===== src/rtl/coord_entry_handler.sv =====
// Serial coordinate entry from three debounced active-low buttons; X then Y, submitted by activity.
// Optional range check of submitted values enabled by defining COORD_RANGE_CHECK_EN.
module coord_entry_handler #(
  parameter int COORD_W   = 4,
  parameter int DB_CYCLES = 16,
  parameter int MAX_X     = 9,
  parameter int MAX_Y     = 9
) (
  input  logic               clk,
  input  logic               reset,
  input  logic               logic_0_button,
  input  logic               logic_1_button,
  input  logic               activity_button,
  input  logic               coord_ack,
  output logic [COORD_W-1:0] x_output,
  output logic [COORD_W-1:0] y_output,
  output logic               valid_coordinate,
  output logic               entry_error,
  output logic [1:0]         entry_phase
);

  localparam int DBW = $clog2(DB_CYCLES);
  localparam int BCW = $clog2(COORD_W + 1);

  typedef enum logic [1:0] {
    ENTER_X  = 2'd0,
    ENTER_Y  = 2'd1,
    WAIT_ACT = 2'd2,
    VALID    = 2'd3
  } phase_t;

  // Button index: 0 = logic_0, 1 = logic_1, 2 = activity
  logic [2:0]     raw;
  logic [2:0]     sync1;
  logic [2:0]     sync2;
  logic [2:0]     deb;
  logic [2:0]     press;
  logic [DBW-1:0] db_cnt [3];

  assign raw = {activity_button, logic_1_button, logic_0_button};

  always_ff @(posedge clk) begin
    if (reset) begin
      sync1 <= '1;
      sync2 <= '1;
      deb   <= '1;
      press <= '0;
      for (int unsigned i = 0; i < 3; i++) db_cnt[i] <= '0;
    end else begin
      sync1 <= raw;
      sync2 <= sync1;
      for (int unsigned i = 0; i < 3; i++) begin
        press[i] <= 1'b0;
        // Any cycle where the synchronised level matches the debounced one restarts the count
        if (sync2[i] != deb[i]) begin
          if (db_cnt[i] == DBW'(DB_CYCLES - 1)) begin
            deb[i]    <= sync2[i];
            db_cnt[i] <= '0;
            press[i]  <= ~sync2[i];
          end else begin
            db_cnt[i] <= db_cnt[i] + DBW'(1);
          end
        end else begin
          db_cnt[i] <= '0;
        end
      end
    end
  end

  phase_t             state;
  logic [COORD_W-1:0] x_reg;
  logic [COORD_W-1:0] y_reg;
  logic [BCW-1:0]     bit_cnt;
  logic               valid_reg;
  logic               err_reg;
  logic               bit_press;
  logic               bit_val;
  logic               act_press;
  logic               reject;

  // Simultaneous bit presses cancel each other
  assign bit_press = press[0] ^ press[1];
  assign bit_val   = press[1];
  assign act_press = press[2];

`ifdef COORD_RANGE_CHECK_EN
  localparam logic [COORD_W-1:0] MAX_X_L = COORD_W'(MAX_X);
  localparam logic [COORD_W-1:0] MAX_Y_L = COORD_W'(MAX_Y);
  assign reject = (x_reg > MAX_X_L) || (y_reg > MAX_Y_L);
`else
  assign reject = 1'b0;
`endif

  always_ff @(posedge clk) begin
    if (reset) begin
      state     <= ENTER_X;
      x_reg     <= '0;
      y_reg     <= '0;
      bit_cnt   <= '0;
      valid_reg <= 1'b0;
      err_reg   <= 1'b0;
    end else begin
      err_reg <= 1'b0;
      case (state)
        ENTER_X, ENTER_Y: begin
          // In ENTER_Y the X bits already count as entered, so a submission there is always an error
          if (act_press && (state == ENTER_Y || bit_cnt != '0)) begin
            err_reg <= 1'b1;
            x_reg   <= '0;
            y_reg   <= '0;
            bit_cnt <= '0;
            state   <= ENTER_X;
          end else if (bit_press) begin
            if (state == ENTER_X) x_reg <= {bit_val, x_reg[COORD_W-1:1]};
            else                  y_reg <= {bit_val, y_reg[COORD_W-1:1]};
            if (bit_cnt == BCW'(COORD_W - 1)) begin
              bit_cnt <= '0;
              state   <= (state == ENTER_X) ? ENTER_Y : WAIT_ACT;
            end else begin
              bit_cnt <= bit_cnt + BCW'(1);
            end
          end
        end
        WAIT_ACT: begin
          if (act_press) begin
            if (reject) begin
              err_reg <= 1'b1;
              x_reg   <= '0;
              y_reg   <= '0;
              bit_cnt <= '0;
              state   <= ENTER_X;
            end else begin
              valid_reg <= 1'b1;
              state     <= VALID;
            end
          end
        end
        VALID: begin
          if (coord_ack) begin
            valid_reg <= 1'b0;
            x_reg     <= '0;
            y_reg     <= '0;
            bit_cnt   <= '0;
            state     <= ENTER_X;
          end
        end
        default: state <= ENTER_X;
      endcase
    end
  end

  assign x_output         = x_reg;
  assign y_output         = y_reg;
  assign valid_coordinate = valid_reg;
  assign entry_error      = err_reg;
  assign entry_phase      = state;

endmodule


===== config.mk =====
export PLATFORM = ihp-sg13g2
export DESIGN_NAME = coord_entry_handler
export DESIGN_NICKNAME = d
export VERILOG_FILES = /design/src/rtl/coord_entry_handler.sv
export SDC_FILE = /design/constraint.sdc
export NUM_CORES = 1
export LEC_CHECK = 0
export ABC_AREA = 0
export BUFFER_PORTS_ARGS = -buffer_cell sg13g2_buf_1
export CORE_MARGIN = 35
export CORE_UTILIZATION = 50
export DETAILED_ROUTE_END_ITERATION = 8
export GPL_TIMING_DRIVEN = 0
export HOLD_SLACK_MARGIN = 0.12
export PLACE_DENSITY = 0.71
export SLEW_MARGIN = 0
export SYNTH_ARGS = -nofsm -noshare
export SYNTH_HDL_FRONTEND = slang
export SYNTH_SLANG_ARGS = --single-unit

===== constraint.sdc =====
create_clock -name clk -period 1.3 [get_ports clk]
set_clock_uncertainty 0.15 [all_clocks]
set_input_delay 0.26 -clock clk [delete_from_list [all_inputs] [get_ports clk]]
set_output_delay 0.26 -clock clk [all_outputs]
set_load 0.01 [all_outputs]

===== ihp-sg13g2_excerpts/config.mk =====
# From ihp-sg13g2/config.mk (excerpt)
# A value set with ?= is a default, which the design's own settings replace.
export DONT_USE_CELLS += \
sg13g2_lgcp_1 \
sg13g2_sighold \
sg13g2_slgcp_1 \
sg13g2_dfrbp_2
export CORE_MARGIN ?= 17.5
export PLACE_DENSITY ?= 0.65
export MIN_ROUTING_LAYER    ?= Metal2
export MAX_ROUTING_LAYER    ?= Metal5

===== ihp-sg13g2_excerpts/tech.lef =====
# From ihp-sg13g2/lef/sg13g2_tech.lef (excerpt)
LAYER Metal1
  TYPE ROUTING ;
  DIRECTION HORIZONTAL ;
  PITCH 0.42 ;
  WIDTH 0.16 ;
END Metal1
LAYER Metal2
  TYPE ROUTING ;
  DIRECTION VERTICAL ;
  PITCH 0.48 ;
  WIDTH 0.20 ;
END Metal2
LAYER Metal3
  TYPE ROUTING ;
  DIRECTION HORIZONTAL ;
  PITCH 0.42 ;
  WIDTH 0.20 ;
END Metal3
LAYER Metal4
  TYPE ROUTING ;
  DIRECTION VERTICAL ;
  PITCH 0.48 ;
  WIDTH 0.20 ;
END Metal4
LAYER Metal5
  TYPE ROUTING ;
  DIRECTION HORIZONTAL ;
  PITCH 0.42 ;
  WIDTH 0.20 ;
END Metal5
# From ihp-sg13g2/lef/sg13g2_stdcell.lef (excerpt)
SITE CoreSite
  CLASS CORE ;
  SIZE 0.48 BY 3.78 ;
END CoreSite

===== ihp-sg13g2_excerpts/setRC.tcl =====
# From ihp-sg13g2/setRC.tcl (excerpt)
# Resistance in kohm and capacitance in pF, per um of wire. Final timing uses extracted values instead.
set_layer_rc -layer Metal2 -resistance 2.53519E-03 -capacitance 1.69121E-04
set_layer_rc -layer Metal3 -resistance 1.54329E-03 -capacitance 1.82832E-04
set_layer_rc -layer Metal4 -resistance 6.31424E-04 -capacitance 1.66454E-04
set_layer_rc -layer Metal5 -resistance 6.84051E-04 -capacitance 8.57431E-05
set_wire_rc -signal -resistance 2.07259E-03 -capacitance 1.73072E-04
set_wire_rc -clock -resistance 2.48603E-03 -capacitance 1.44812E-04

===== ihp-sg13g2_excerpts/cells.lib =====
/* An excerpt, not the whole library; the values are those that the flow read. Cells: for some kinds
   of gate, the type with the most instances after synthesis of run 1. Some cells of the worst setup
   path after synthesis of run 1 are included. Some of that path's arcs have their delay table, in
   full. The other tables are samples, cut to their first index points. Other cells, attributes and
   tables are omitted. */
/* ihp-sg13g2/lib/sg13g2_stdcell_typ_1p20V_25C.lib */
library (sg13g2_stdcell_typ_1p20V_25C) {
  delay_model : table_lookup;
  capacitive_load_unit (1,pf);
  leakage_power_unit : "1pW";
  time_unit : "1ns";
  voltage_unit : "1V";
  input_threshold_pct_fall : 50;
  input_threshold_pct_rise : 50;
  nom_temperature : 25;
  nom_voltage : 1.2;
  output_threshold_pct_fall : 50;
  output_threshold_pct_rise : 50;
  slew_lower_threshold_pct_fall : 20;
  slew_lower_threshold_pct_rise : 20;
  slew_upper_threshold_pct_fall : 80;
  slew_upper_threshold_pct_rise : 80;
  operating_conditions (sg13g2_stdcell_typ_1p20V_25C) {
    process : 1;
    temperature : 25;
    voltage : 1.2;
  }
  lu_table_template (TIMING_DELAY_7x7ds1) {
    variable_1 : input_net_transition;
    variable_2 : total_output_net_capacitance;
  }
  power_lut_template (passive_POWER_7x1ds1) {
    variable_1 : input_transition_time;
  }
  cell (sg13g2_dfrbpq_1) {
    area : 48.9888;
    cell_leakage_power : 510.516;
    pin (Q) {
      direction : "output";
      function : "IQ";
      timing () {
        related_pin : "CLK";
        timing_sense : non_unate;
        timing_type : rising_edge;
        cell_fall (TIMING_DELAY_7x7ds1) {
          index_1 ("0.0186, 0.0966, 0.174, 0.3294, 0.6408, 1.263, 2.5074");
          index_2 ("0.001, 0.0234, 0.039, 0.0648, 0.108, 0.18, 0.3");
          values ( \
            "0.154285, 0.209118, 0.243731, 0.300859, 0.396453, 0.555453, 0.820278", \
            "0.191894, 0.246853, 0.281603, 0.338701, 0.434144, 0.593605, 0.857955", \
            "0.217177, 0.272107, 0.306819, 0.363899, 0.459339, 0.618299, 0.883161", \
            "0.253708, 0.308658, 0.343414, 0.400468, 0.495945, 0.654813, 0.919667", \
            "0.304544, 0.359502, 0.394272, 0.451322, 0.546755, 0.705678, 0.97054", \
            "0.373717, 0.428682, 0.463415, 0.520528, 0.615938, 0.774976, 1.03977", \
            "0.460282, 0.51517, 0.549932, 0.607023, 0.702482, 0.861511, 1.12629" \
          );
        }
      }
    }
    pin (CLK) {
      direction : "input";
      capacitance : 0.00276968;
      internal_power () {
        rise_power (passive_POWER_7x1ds1) {
          index_1 ("0.0186, 0.0966");
          values ( \
            "0.0110468, 0.0106605" \
          );
        }
      }
    }
    pin (D) {
      direction : "input";
      capacitance : 0.00141962;
    }
    pin (RESET_B) {
      direction : "input";
      capacitance : 0.00508666;
    }
    ff (IQ,IQN) {
      clear : "RESET_B'";
      clocked_on : "CLK";
      next_state : "D";
    }
  }
  cell (sg13g2_mux2_1) {
    area : 18.144;
    pin (X) {
      direction : "output";
      function : "(!S*A0)+(S*A1)";
      timing () {
        related_pin : "A1";
        timing_sense : positive_unate;
        timing_type : combinational;
        cell_rise (TIMING_DELAY_7x7ds1) {
          index_1 ("0.0186, 0.0966, 0.174, 0.3294, 0.6408, 1.263, 2.5074");
          index_2 ("0.001, 0.0234, 0.039, 0.0648, 0.108, 0.18, 0.3");
          values ( \
            "0.0739772, 0.147182, 0.190821, 0.262339, 0.381917, 0.58114, 0.91278", \
            "0.10688, 0.181721, 0.225516, 0.297168, 0.416751, 0.61599, 0.948034", \
            "0.128941, 0.206308, 0.25024, 0.32202, 0.441679, 0.640791, 0.972701", \
            "0.160148, 0.242939, 0.28699, 0.358847, 0.478802, 0.678058, 1.00997", \
            "0.203497, 0.297555, 0.341776, 0.413615, 0.533619, 0.732956, 1.0646", \
            "0.258935, 0.371554, 0.417337, 0.490087, 0.608886, 0.808814, 1.13903", \
            "0.327581, 0.465905, 0.518083, 0.59248, 0.712915, 0.912528, 1.24421" \
          );
        }
      }
    }
    pin (A0) {
      direction : "input";
      capacitance : 0.00278055;
    }
    pin (A1) {
      direction : "input";
      capacitance : 0.00288461;
    }
    pin (S) {
      direction : "input";
      capacitance : 0.00505031;
    }
  }
  cell (sg13g2_nand2_1) {
    area : 7.2576;
    cell_leakage_power : 81.2456;
    pin (Y) {
      direction : "output";
      function : "!(A*B)";
    }
    pin (A) {
      direction : "input";
      capacitance : 0.00288593;
    }
    pin (B) {
      direction : "input";
      capacitance : 0.00297812;
    }
  }
  cell (sg13g2_nor2_1) {
    area : 7.2576;
    cell_leakage_power : 82.9235;
    pin (Y) {
      direction : "output";
      function : "!(A+B)";
    }
    pin (A) {
      direction : "input";
      capacitance : 0.00304068;
    }
    pin (B) {
      direction : "input";
      capacitance : 0.00291906;
    }
  }
  cell (sg13g2_or4_1) {
    area : 14.5152;
    pin (X) {
      direction : "output";
      function : "(A+B+C+D)";
      timing () {
        related_pin : "C";
        timing_sense : positive_unate;
        timing_type : combinational;
        cell_fall (TIMING_DELAY_7x7ds1) {
          index_1 ("0.0186, 0.0966, 0.174, 0.3294, 0.6408, 1.263, 2.5074");
          index_2 ("0.001, 0.0234, 0.039, 0.0648, 0.108, 0.18, 0.3");
          values ( \
            "0.166238, 0.252877, 0.294672, 0.356589, 0.454799, 0.615515, 0.882243", \
            "0.191865, 0.279143, 0.320768, 0.382448, 0.481033, 0.642073, 0.908289", \
            "0.213231, 0.301363, 0.343039, 0.405562, 0.50387, 0.664672, 0.931329", \
            "0.247228, 0.338341, 0.380683, 0.443769, 0.542969, 0.704174, 0.971078", \
            "0.297217, 0.393971, 0.437515, 0.501449, 0.600507, 0.762731, 1.03029", \
            "0.365647, 0.474943, 0.520786, 0.586176, 0.686071, 0.84759, 1.11574", \
            "0.463388, 0.592386, 0.643482, 0.712625, 0.816076, 0.978397, 1.24595" \
          );
        }
      }
    }
    pin (A) {
      direction : "input";
      capacitance : 0.00258785;
    }
    pin (B) {
      direction : "input";
      capacitance : 0.00249715;
    }
    pin (C) {
      direction : "input";
      capacitance : 0.00246439;
    }
    pin (D) {
      direction : "input";
      capacitance : 0.00238229;
    }
  }
  cell (sg13g2_xor2_1) {
    area : 14.5152;
    cell_leakage_power : 184.817;
    pin (X) {
      direction : "output";
      function : "(A^B)";
    }
    pin (A) {
      direction : "input";
      capacitance : 0.00574527;
    }
    pin (B) {
      direction : "input";
      capacitance : 0.00513561;
    }
  }
}

Use of the excerpt's cells after synthesis of run 1
cells by type
  library cell                   count  area (um^2)
  dfrbpq_1                       39     1910.6
  nor2_1                         19     137.9
  nand2_1                        17     123.4
  xor2_1                         10     145.2
  mux2_1                         2      36.3
  or4_1                          1      14.5
  types not in the excerpt (24)  83     845.4
  all cells                      171    3213.2

Cell delays on the worst setup path before layout of run 1
OpenSTA, ideal clock, no wires.

start of the path
  path type = register to register
  launch clock arrival = 0.0000 ns

arc by arc
  library cell  pins      edges         slew at the input (ns)  load capacitance (pF)  arc delay (ns)
  dfrbpq_1      CLK to Q  rise to fall  0.0000                  0.0328                 0.2209
  or4_1         C to X    fall to fall  0.1066                  0.0113                 0.2348
  a21oi_2       A2 to Y   fall to rise  0.0686                  0.0272                 0.1476
  and2_1        B to X    rise to rise  0.1388                  0.0061                 0.1292
  mux2_1        A1 to X   rise to rise  0.0409                  0.0026                 0.0886
  and2_1        B to X    rise to rise  0.0312                  0.0014                 0.0771

end of the path
  arrival time = 0.8982 ns
  required time = 1.0329 ns
  setup slack = 0.1347 ns

==> results of run 1 <==
[sequential cells by signal (all words and copies together) (netlist names)]
signal,flops
y_output,4
sync2,3
entry_phase,2
bit_cnt,3
deb,3
press,3
x_output,4
sync1,3
entry_error,1
db_cnt,12
valid_coordinate,1
[kinds of logic after synthesis]
group           Yosys count  synth area share
flops                    39            0.5946
buf+inv                  13           0.03049
xor+xnor                 14           0.06324
mux                       2           0.01129
compound gates           22           0.07056
other cells               1          0.002259
simple gates             80            0.2276
[timing repair]
item,in CTS,in global routing
resized for setup,5,3
pin swaps,2,3
hold buffers,3,0
setup buffers,1,5
hold endpoints to repair,3,0
setup endpoints to repair,9,11
[final timing paths]
check,end,cells after the start,slack (ns)
max,x_output[3],7,0.04
max reg2reg,x_output[3],7,0.04
min reg2reg,sync2[0],1,0.14
min,sync2[0],1,0.14
[area by class of cell]
class	count	area [um2]	share of cell area
sequential	39	1914	0.4912
clock inverter	1	5.443	0.001397
buffer	4	45.36	0.01164
timing repair buffer	31	275.8	0.07076
inverter	8	43.55	0.01117
clock buffer	9	130.6	0.03352
tie	39	283.0	0.07263
multi-input combinational	118	1199	0.3077
[per-layer routing]
layer / vias up / routed length (um) / track usage
Metal3: 29 / 2112 / 0.04999
Metal4: 0 / 191 / 0
Metal2: 550 / 2889 / 0.08449
Metal5: - / 0 / 0
Metal1: 724 / - / -
[synth_stat cells]
cell / instances
nand2b_1: 2
or2_1: 7
inv_1: 8
buf_2: 1
or3_1: 1
xnor2_1: 4
a21oi_1: 9
and2_1: 7
nor3_1: 3
nand4_1: 7
nand2_1: 17
buf_8: 1
nor4_1: 4
a21oi_2: 3
buf_1: 3
tiehi: 1
xor2_1: 10
nand3_1: 3
nand3b_1: 4
or4_1: 1
a22oi_1: 2
mux2_1: 2
o21ai_1: 6
nor3_2: 2
and4_2: 1
nor2_1: 19
and3_1: 1
a21o_1: 2
nor2_2: 1
dfrbpq_1: 39
[placed cells by master (no fill, tap or decap), types with 2 or more instances in the layout]
master | synthesis | layout
tiehi | 1 | 39
a21oi_2 | 3 | 3
nand3_1 | 3 | 3
a22oi_1 | 2 | 2
inv_1 | 8 | 9
nand2_1 | 17 | 17
xor2_1 | 10 | 10
dlygate4sd3_1 | 0 | 3
nor3_2 | 2 | 2
buf_8 | 1 | 2
a21o_1 | 2 | 2
dfrbpq_2 | 0 | 2
nand2b_1 | 2 | 2
buf_4 | 0 | 10
nand3b_1 | 4 | 4
buf_1 | 3 | 29
or2_1 | 7 | 7
and2_1 | 7 | 7
o21ai_1 | 6 | 6
xnor2_1 | 4 | 4
nor2_1 | 19 | 19
a21oi_1 | 9 | 9
nor3_1 | 3 | 3
nand4_1 | 7 | 7
nor4_1 | 4 | 4
mux2_1 | 2 | 2
dfrbpq_1 | 39 | 37
[power breakdown]
part           switching (W)  total [W]  internal [W]
combinational      0.0000328  0.0000511     0.0000183
clock               0.000258   0.000514      0.000256
sequential        0.00000531    0.00161       0.00161
total               0.000296    0.00218       0.00188
[critical path, stage by stage, from the launching register on]
cell	delay (ns)
dfrbpq_2	0.20
buf_8	0.07
buf_4	0.10
nand2b_1	0.09
a21oi_1	0.07
or3_2	0.22
mux2_1	0.15
and2_1	0.08
[through the flow]
step	power, W	cells
6_report	0.002176	249
5_1_grt	0.002239	249
4_1_cts	0.002193	245
3_5_place_dp	0.001673	231
3_3_place_gp	0.001669	226
2_1_floorplan	0.001658	209
==> run metrics, run 1 <==
worst-margin pin slew=between 0.15 and 0.2 ns; Synth top area share=0.5946; FP Rows=20; HPWL Detailed=3969 um; Design Area, Final=0.003897 mm2; Root Driver=buf_4; DRT iter0 DRCs=76; Worst-Skew Late Latency=0.22 ns; DIE AREA=0.02255 mm2; n_diodes=0; Clock Path Buffers=2; Static Leakage=151.6 nW; # DRC=0; placed cell areas=0.003649 mm2; fin crit share=0.9718; hold crit path type=flip-flop to flip-flop; crit start category=flip-flop; largest net degree at the start of global routing=9; number of clock sinks=39; all-layer global routing usage=0.03269; Chip Height=150.2 um; Critical Path End Type=flip-flop; Fillers=295; Routed WL per cell=20.86 um; Worst VDD drop=approximately 4.6 mV; H-tree depth=3; vias per cell=5.233; Min Hold Slack=0.1370 ns; Initial Utilization=0.5334; Ports=18; Tap Count=0; Final setup viols=0; Syn Inst Count=171; synth top area cells=dfrbpq_1 59%, xor2_1 4.5%, nor2_1 4.3%, nand2_1 3.8%, a21oi_1 2.5%; Clock transition at path regs=0.04 ns; CP arrival=~1.2 ns; Worst slew margin=0.9223; Netlist cell types=30; DP Worst Slack=-0.08036 ns; first-pass GRT wire length=8092 um; worst hold start=sync1[0]; Slew Viols, Final=0; vias in the first global route=1,331; leading area contributor after synthesis=dfrbpq_1; Mapped Area=~0.0032 mm2; antenna violations before repair=0; CORE AREA=0.006024 mm2; status=completed; reg2reg start=entry_phase[1]; post-synthesis register bit count=39; Seq/Total Area, Yosys=0.5946; max-cap violations=0; vias=1,303; Setup CP Type=flip-flop to flip-flop; final core utilization=0.6470; max-fanout violation count=0; final worst slack=0.03669 ns; WL final=5194 um; Max Clk Rate=0.7916 GHz; critical path fanouts, max=8; nets=256; Avg Cell Area, Syn=18.79 um2; synth warn=1; fraction of layout cells with a size suffix above 1=0.08835; Placer Congestion=0.4958; setup TNS=0 ns; Critical path origin=entry_phase[1]; Area Growth Syn to Fin=21.29%; total gr overflow=0; min cycle time layout=1.263 ns; DIE WIDTH=between 150 and 200 um; Final ANT Viol Nets=0; final hold vios=0; CTS tree=built; Num CTS Buffers=9; drt first pass iters=4; input/output buffers=17; PwrDens=558.2 mW/mm2; Worst Path Required=1.26 ns
(Power assumes the default switching activity.)
==> run 2, diff against run 1 <==
PLACE_DENSITY = default   (was 0.71)
PLACE_DENSITY_LB_ADDON = 0.3   (was default)
REMOVE_ABC_BUFFERS = 1   (was default)
==> run 2 against run 1 <==
Effect of this change:
- die area unchanged
- cell count down 2.4%
- sequential share of layout area up 0.70 points
- sequential power about the same
- critical path type unchanged
- flip-flop and latch count unchanged
- combinational power barely moved
- critical endpoint is now bit_cnt[1]
- count of clock-buffer cells in the layout did not move
- design area decreased by 1.4%
==> run metrics, run 2 (same netlist as run 1, synthesis figures left out) <==
CORE AREA=0.006024 mm2; WL final=4698 um; Min Hold Slack=approximately 0.13 ns; final hold vios=0; antenna violations before repair=0; Final ANT Viol Nets=0; min cycle time layout=1.242 ns; Worst slew margin=0.9223; Critical Path End Type=flip-flop; FP Rows=20; CTS tree=built; Chip Height=150.2 um; Static Leakage=between 150 and 200 nW; Initial Utilization=0.5334; input/output buffers=17; CP arrival=roughly 1.2 ns; FF-to-FF setup slack=0.06 ns; Worst VDD drop=3.223 mV; Worst-Skew Late Latency=0.22 ns; Num CTS Buffers=9; status=completed; n_diodes=0; fin crit share=0.9551; HPWL Detailed=3495 um; max-fanout violation count=0; max-cap violations=0; Max Clk Rate=0.8054 GHz; nets=250; Setup CP Type=flip-flop to flip-flop; all-layer global routing usage=0.03101; PwrDens=565.4 mW/mm2; most common cell after layout, fill and taps aside=tiehi; Slew Viols, Final=0; Worst Path Required=1.25 ns; drt first pass iters=4; Final setup viols=0; vias per cell=5.082; Tap Count=0; Clock Path Buffers=2; Placer Congestion=0.4984; # DRC=0; Root Driver=buf_4; DIE WIDTH=~150 um; Routed WL per cell=19.33 um; vias in the first global route=around 1,300; critical path fanouts, max=8; DRT iter0 DRCs=87; Area Growth Syn to Fin=19.59%; RSZ-0062 raised after global routing=false; commonest non-fill, non-tap cells in the layout=39 x tiehi, 37 x dfrbpq_1, 22 x buf_1, 19 x nor2_1, 17 x nand2_1; overall power=0.002173 W; H-tree depth=3; first-pass GRT wire length=7632 um; total gr overflow=0; crit start category=flip-flop; vias=1,235; max FFs per register=12; Ports=18; Clock transition at path regs=approximately 0.040 ns; hold crit path type=flip-flop to flip-flop; largest net degree at the start of global routing=9; worst-margin pin slew=roughly 0.2 ns; DIE AREA=0.02255 mm2; fraction of layout cells with a size suffix above 1=0.09877; largest register by flop count=db_cnt; number of clock sinks=39
## run 2: stage by stage
stage	setup TNS (ns)	setup slack, ns	instances	area [um2]	util
5_1_grt	0	0.0006738	243	3843	0.6380
3_5_place_dp	-4.642	-0.3397	228	3609	0.5991
6_report	0	0.05833	243	3843	0.6380
3_3_place_gp	-3.273	-0.3142	221	3558	0.5907
4_1_cts	0	0.008008	241	3801	0.6310
2_1_floorplan	0	0.1311	204	3435	-
## run 2: path summary, 6_finish.rpt
path	endpoint	depth (start not counted)	from
setup / recovery	bit_cnt[1]	6	entry_phase[0]
hold / removal	sync2[1]	1	sync1[1]
setup reg to reg	bit_cnt[1]	6	entry_phase[0]
hold reg to reg	sync2[1]	1	sync1[1]
## run 2: timing repair
action	in CTS	in global routing
resized for setup	4	6
setup endpoints to repair	16	19
hold buffers	3	0
setup buffers	0	3
hold endpoints to repair	3	0
cloned	0	0
pin swaps	0	4
## run 2: area by class of cell
class | count | area [um2]
inverters | 8 | 45.36
repair buffers | 29 | 264.9
clock inverters | 1 | 5.443
flip-flops and latches | 39 | 1914
clock buffers | 9 | 130.6
multi-input cells | 118 | 1199
tie cells | 39 | 283.0
fillers | 314 | 2181
## run 2: metal layers
metal   vias up  track usage  wire length [um]
Metal3       14      0.04809              1979
Metal2      505      0.07927              2661
Metal4        0            0                57
Metal5        -            0                 0
Metal1      716            -                 -
## run 2: report_power, final
group,switching [W],internal (W)
logic,0.0000321,0.0000187
registers,0.00000533,0.00161
clock network,0.000256,0.000256
## run 2: critical path, cell delays in order, from the launching register on
cell and delay [ns]:
dfrbpq_2 0.23, or4_1 0.23, a21oi_2 0.09, buf_2 0.13
a21o_1 0.14, a21oi_2 0.05, nor3_2 0.09
==> run 3, diff against run 2 <==
RECOVER_POWER = 50   (was default)
==> run 3 against run 2 <==
Effect of this change:
- global-route usage unchanged
- first-iteration DRC count up 1.1%
- flip-flop and latch count is the same
- worst setup slack about the same
- design area is essentially flat
- via count is 0.16% higher
- non-clock buffer count unchanged
- combinational power is essentially flat
- wire length is essentially flat
- fmax stayed put
- critical path type unchanged
- largest cell class unchanged
- largest power group unchanged
==> run metrics, run 3 (same netlist as run 1, synthesis figures left out) <==
status=completed; Final ANT Viol Nets=0; DRT iter0 DRCs=88; fin crit share=0.9551; H-tree depth=3; DIE WIDTH=150.2 um; Flop pwr share=0.741; Critical Path End Type=flip-flop; drt first pass iters=4; max-cap violations=0; all-layer global routing usage=0.03101; commonest non-fill, non-tap cells in the layout=39 x tiehi, 37 x dfrbpq_1, 23 x buf_1, 19 x nor2_1, 17 x nand2_1; hold crit path type=flip-flop to flip-flop; CORE AREA=between 0.006 and 0.007 mm2; number of clock sinks=39; Worst-Skew Late Latency=roughly 0.22 ns; switch share=0.1351; Placer Congestion=roughly 0.5; Area Growth Syn to Fin=19.54%; slowest stage delay, CP=0.23 ns; Chip Height=150.2 um; Metal2 usage=0.07927; Max Clk Rate=0.8054 GHz; crit start category=flip-flop; gr busiest metal=Metal2; post-route insts no fill=243; reg2reg start=entry_phase[0]; # DRC=0; PwrDens=around 570 mW/mm2; Initial Utilization=0.5334; worst-margin pin slew=0.1980 ns; max FFs per register=12; CP arrival=approximately 1.2 ns; final hold vios=0; first-pass GRT wire length=between 7000 and 8000 um; DIE AREA=0.02255 mm2; Num CTS Buffers=9; Final setup viols=0; logic gate share of total power=0.023; Tap Count=0; input/output buffers=17; Slew Viols, Final=0; FP Rows=20; placed cell areas=0.003609 mm2; vias per cell=about 5; Metal4 GRT Util=0; vias in the first global route=1,300; largest register by flop count=db_cnt; Design Area, Final=0.003841 mm2; Static Leakage=151.7 nW; largest net degree at the start of global routing=9; n_diodes=0; Worst slew margin=0.9210; Fillers=around 310; critical path fanouts, max=8; min cycle time layout=between 1 and 1.5 ns; WL final=4696 um; Clock transition at path regs=0.04 ns; RSZ-0062 raised after global routing=false; overall power=0.002173 W; antenna violations before repair=0; CP cell instances=or4_1, a21oi_2, buf_2, a21o_1, a21oi_2, nor3_2; internal power=between 0.0015 and 0.002 W; slowest CP cell=dfrbpq_2; Critical path origin=entry_phase[0]; worst hold start=sync1[1]; placed insts=228; total gr overflow=0; nets=250; Clock Path Buffers=2; clock power share=0.235; Setup CP Type=flip-flop to flip-flop; Routed WL per cell=19.33 um; vias=1,237; max-fanout violation count=0; GRT Metal3 Usage=0.04809; Most common cell on crit path=a21oi_2; switching pwr=0.0002934 W; Worst Path Required=between 1 and 1.5 ns; Root Driver=buf_4; fraction of layout cells with a size suffix above 1=0.09465; HPWL Detailed=3495 um; most common cell after layout, fill and taps aside=tiehi; Ports=18; Worst VDD drop=3.223 mV; final core utilization=0.6377; CTS tree=built
[run 3: cell count changes in the layout (fill, tap and decap cells not counted)]
| cell | delta |
|---|---|
| buf_1 | +1 |
| buf_2 | -1 |
[run 3: cell type report]
cell class,count,area [um2],area share
Inverter,8,45.36,0.01181
Clock buffer,9,130.6,0.03401
Timing Repair Buffer,29,263.1,0.06849
Tie cell,39,283.0,0.07369
Multi-Input combinational cell,118,1199,0.3122
Sequential cell,39,1914,0.4983
Clock inverter,1,5.443,0.001417
[run 3: power groups by stage]
stage	Sequential [W]	Clock [W]	Combinational, W
5_1_grt	0.00161	0.000577	0.0000584
6_report	0.00161	0.000512	0.0000506
3_5_place_dp	0.00163	0	0.0000434
2_1_floorplan	0.00163	0	0.0000250
3_3_place_gp	0.00163	0	0.0000388
4_1_cts	0.00161	0.000531	0.0000495
[run 3: per-layer routing]
| layer | vias to the layer above | routed length (um) |
|---|---|---|
| Metal5 | - | 0 |
| Metal4 | 0 | 57 |
| Metal3 | 14 | 1976 |
| Metal2 | 506 | 2662 |
| Metal1 | 717 | - |
[run 3: what timing repair did]
| action | 4_1_cts | 5_1_grt |
|---|---|---|
| pin swaps | 0 | 4 |
| endpoints found under the hold margin | 3 | 0 |
| setup endpoints to repair | 16 | 19 |
| hold buffers | 3 | 0 |
| gates resized for setup | 4 | 6 |
| setup buffers | 0 | 3 |
[run 3: critical path, delay by kind of cell (launching register included)]
family / cells / cell delay [ns]
buf+inv: 1 / 0.13
simple gates: 2 / 0.32
compound gates: 3 / 0.28
flops: 1 / 0.23
[run 3: final timing paths]
path           endpoint  slack, ns  cells after the start
min            sync2[1]       0.13                      1
min reg2reg    sync2[1]       0.13                      1
max reg2reg  bit_cnt[1]       0.06                      6
max          bit_cnt[1]       0.06                      6
[run 3: through the flow]
| step | worst slack (ns) | TNS (ns) | hold slack, ns |
|---|---|---|---|
| CTS | 0.008008 | 0 | 0.1363 |
| finish | 0.05833 | 0 | 0.1345 |
| global route | 0.0003504 | 0 | 0.1465 |
| floorplan | 0.1311 | 0 | 0.1114 |
| global placement | -0.3142 | -3.273 | 0.1181 |
| detailed placement | -0.3397 | -4.642 | 0.1214 |
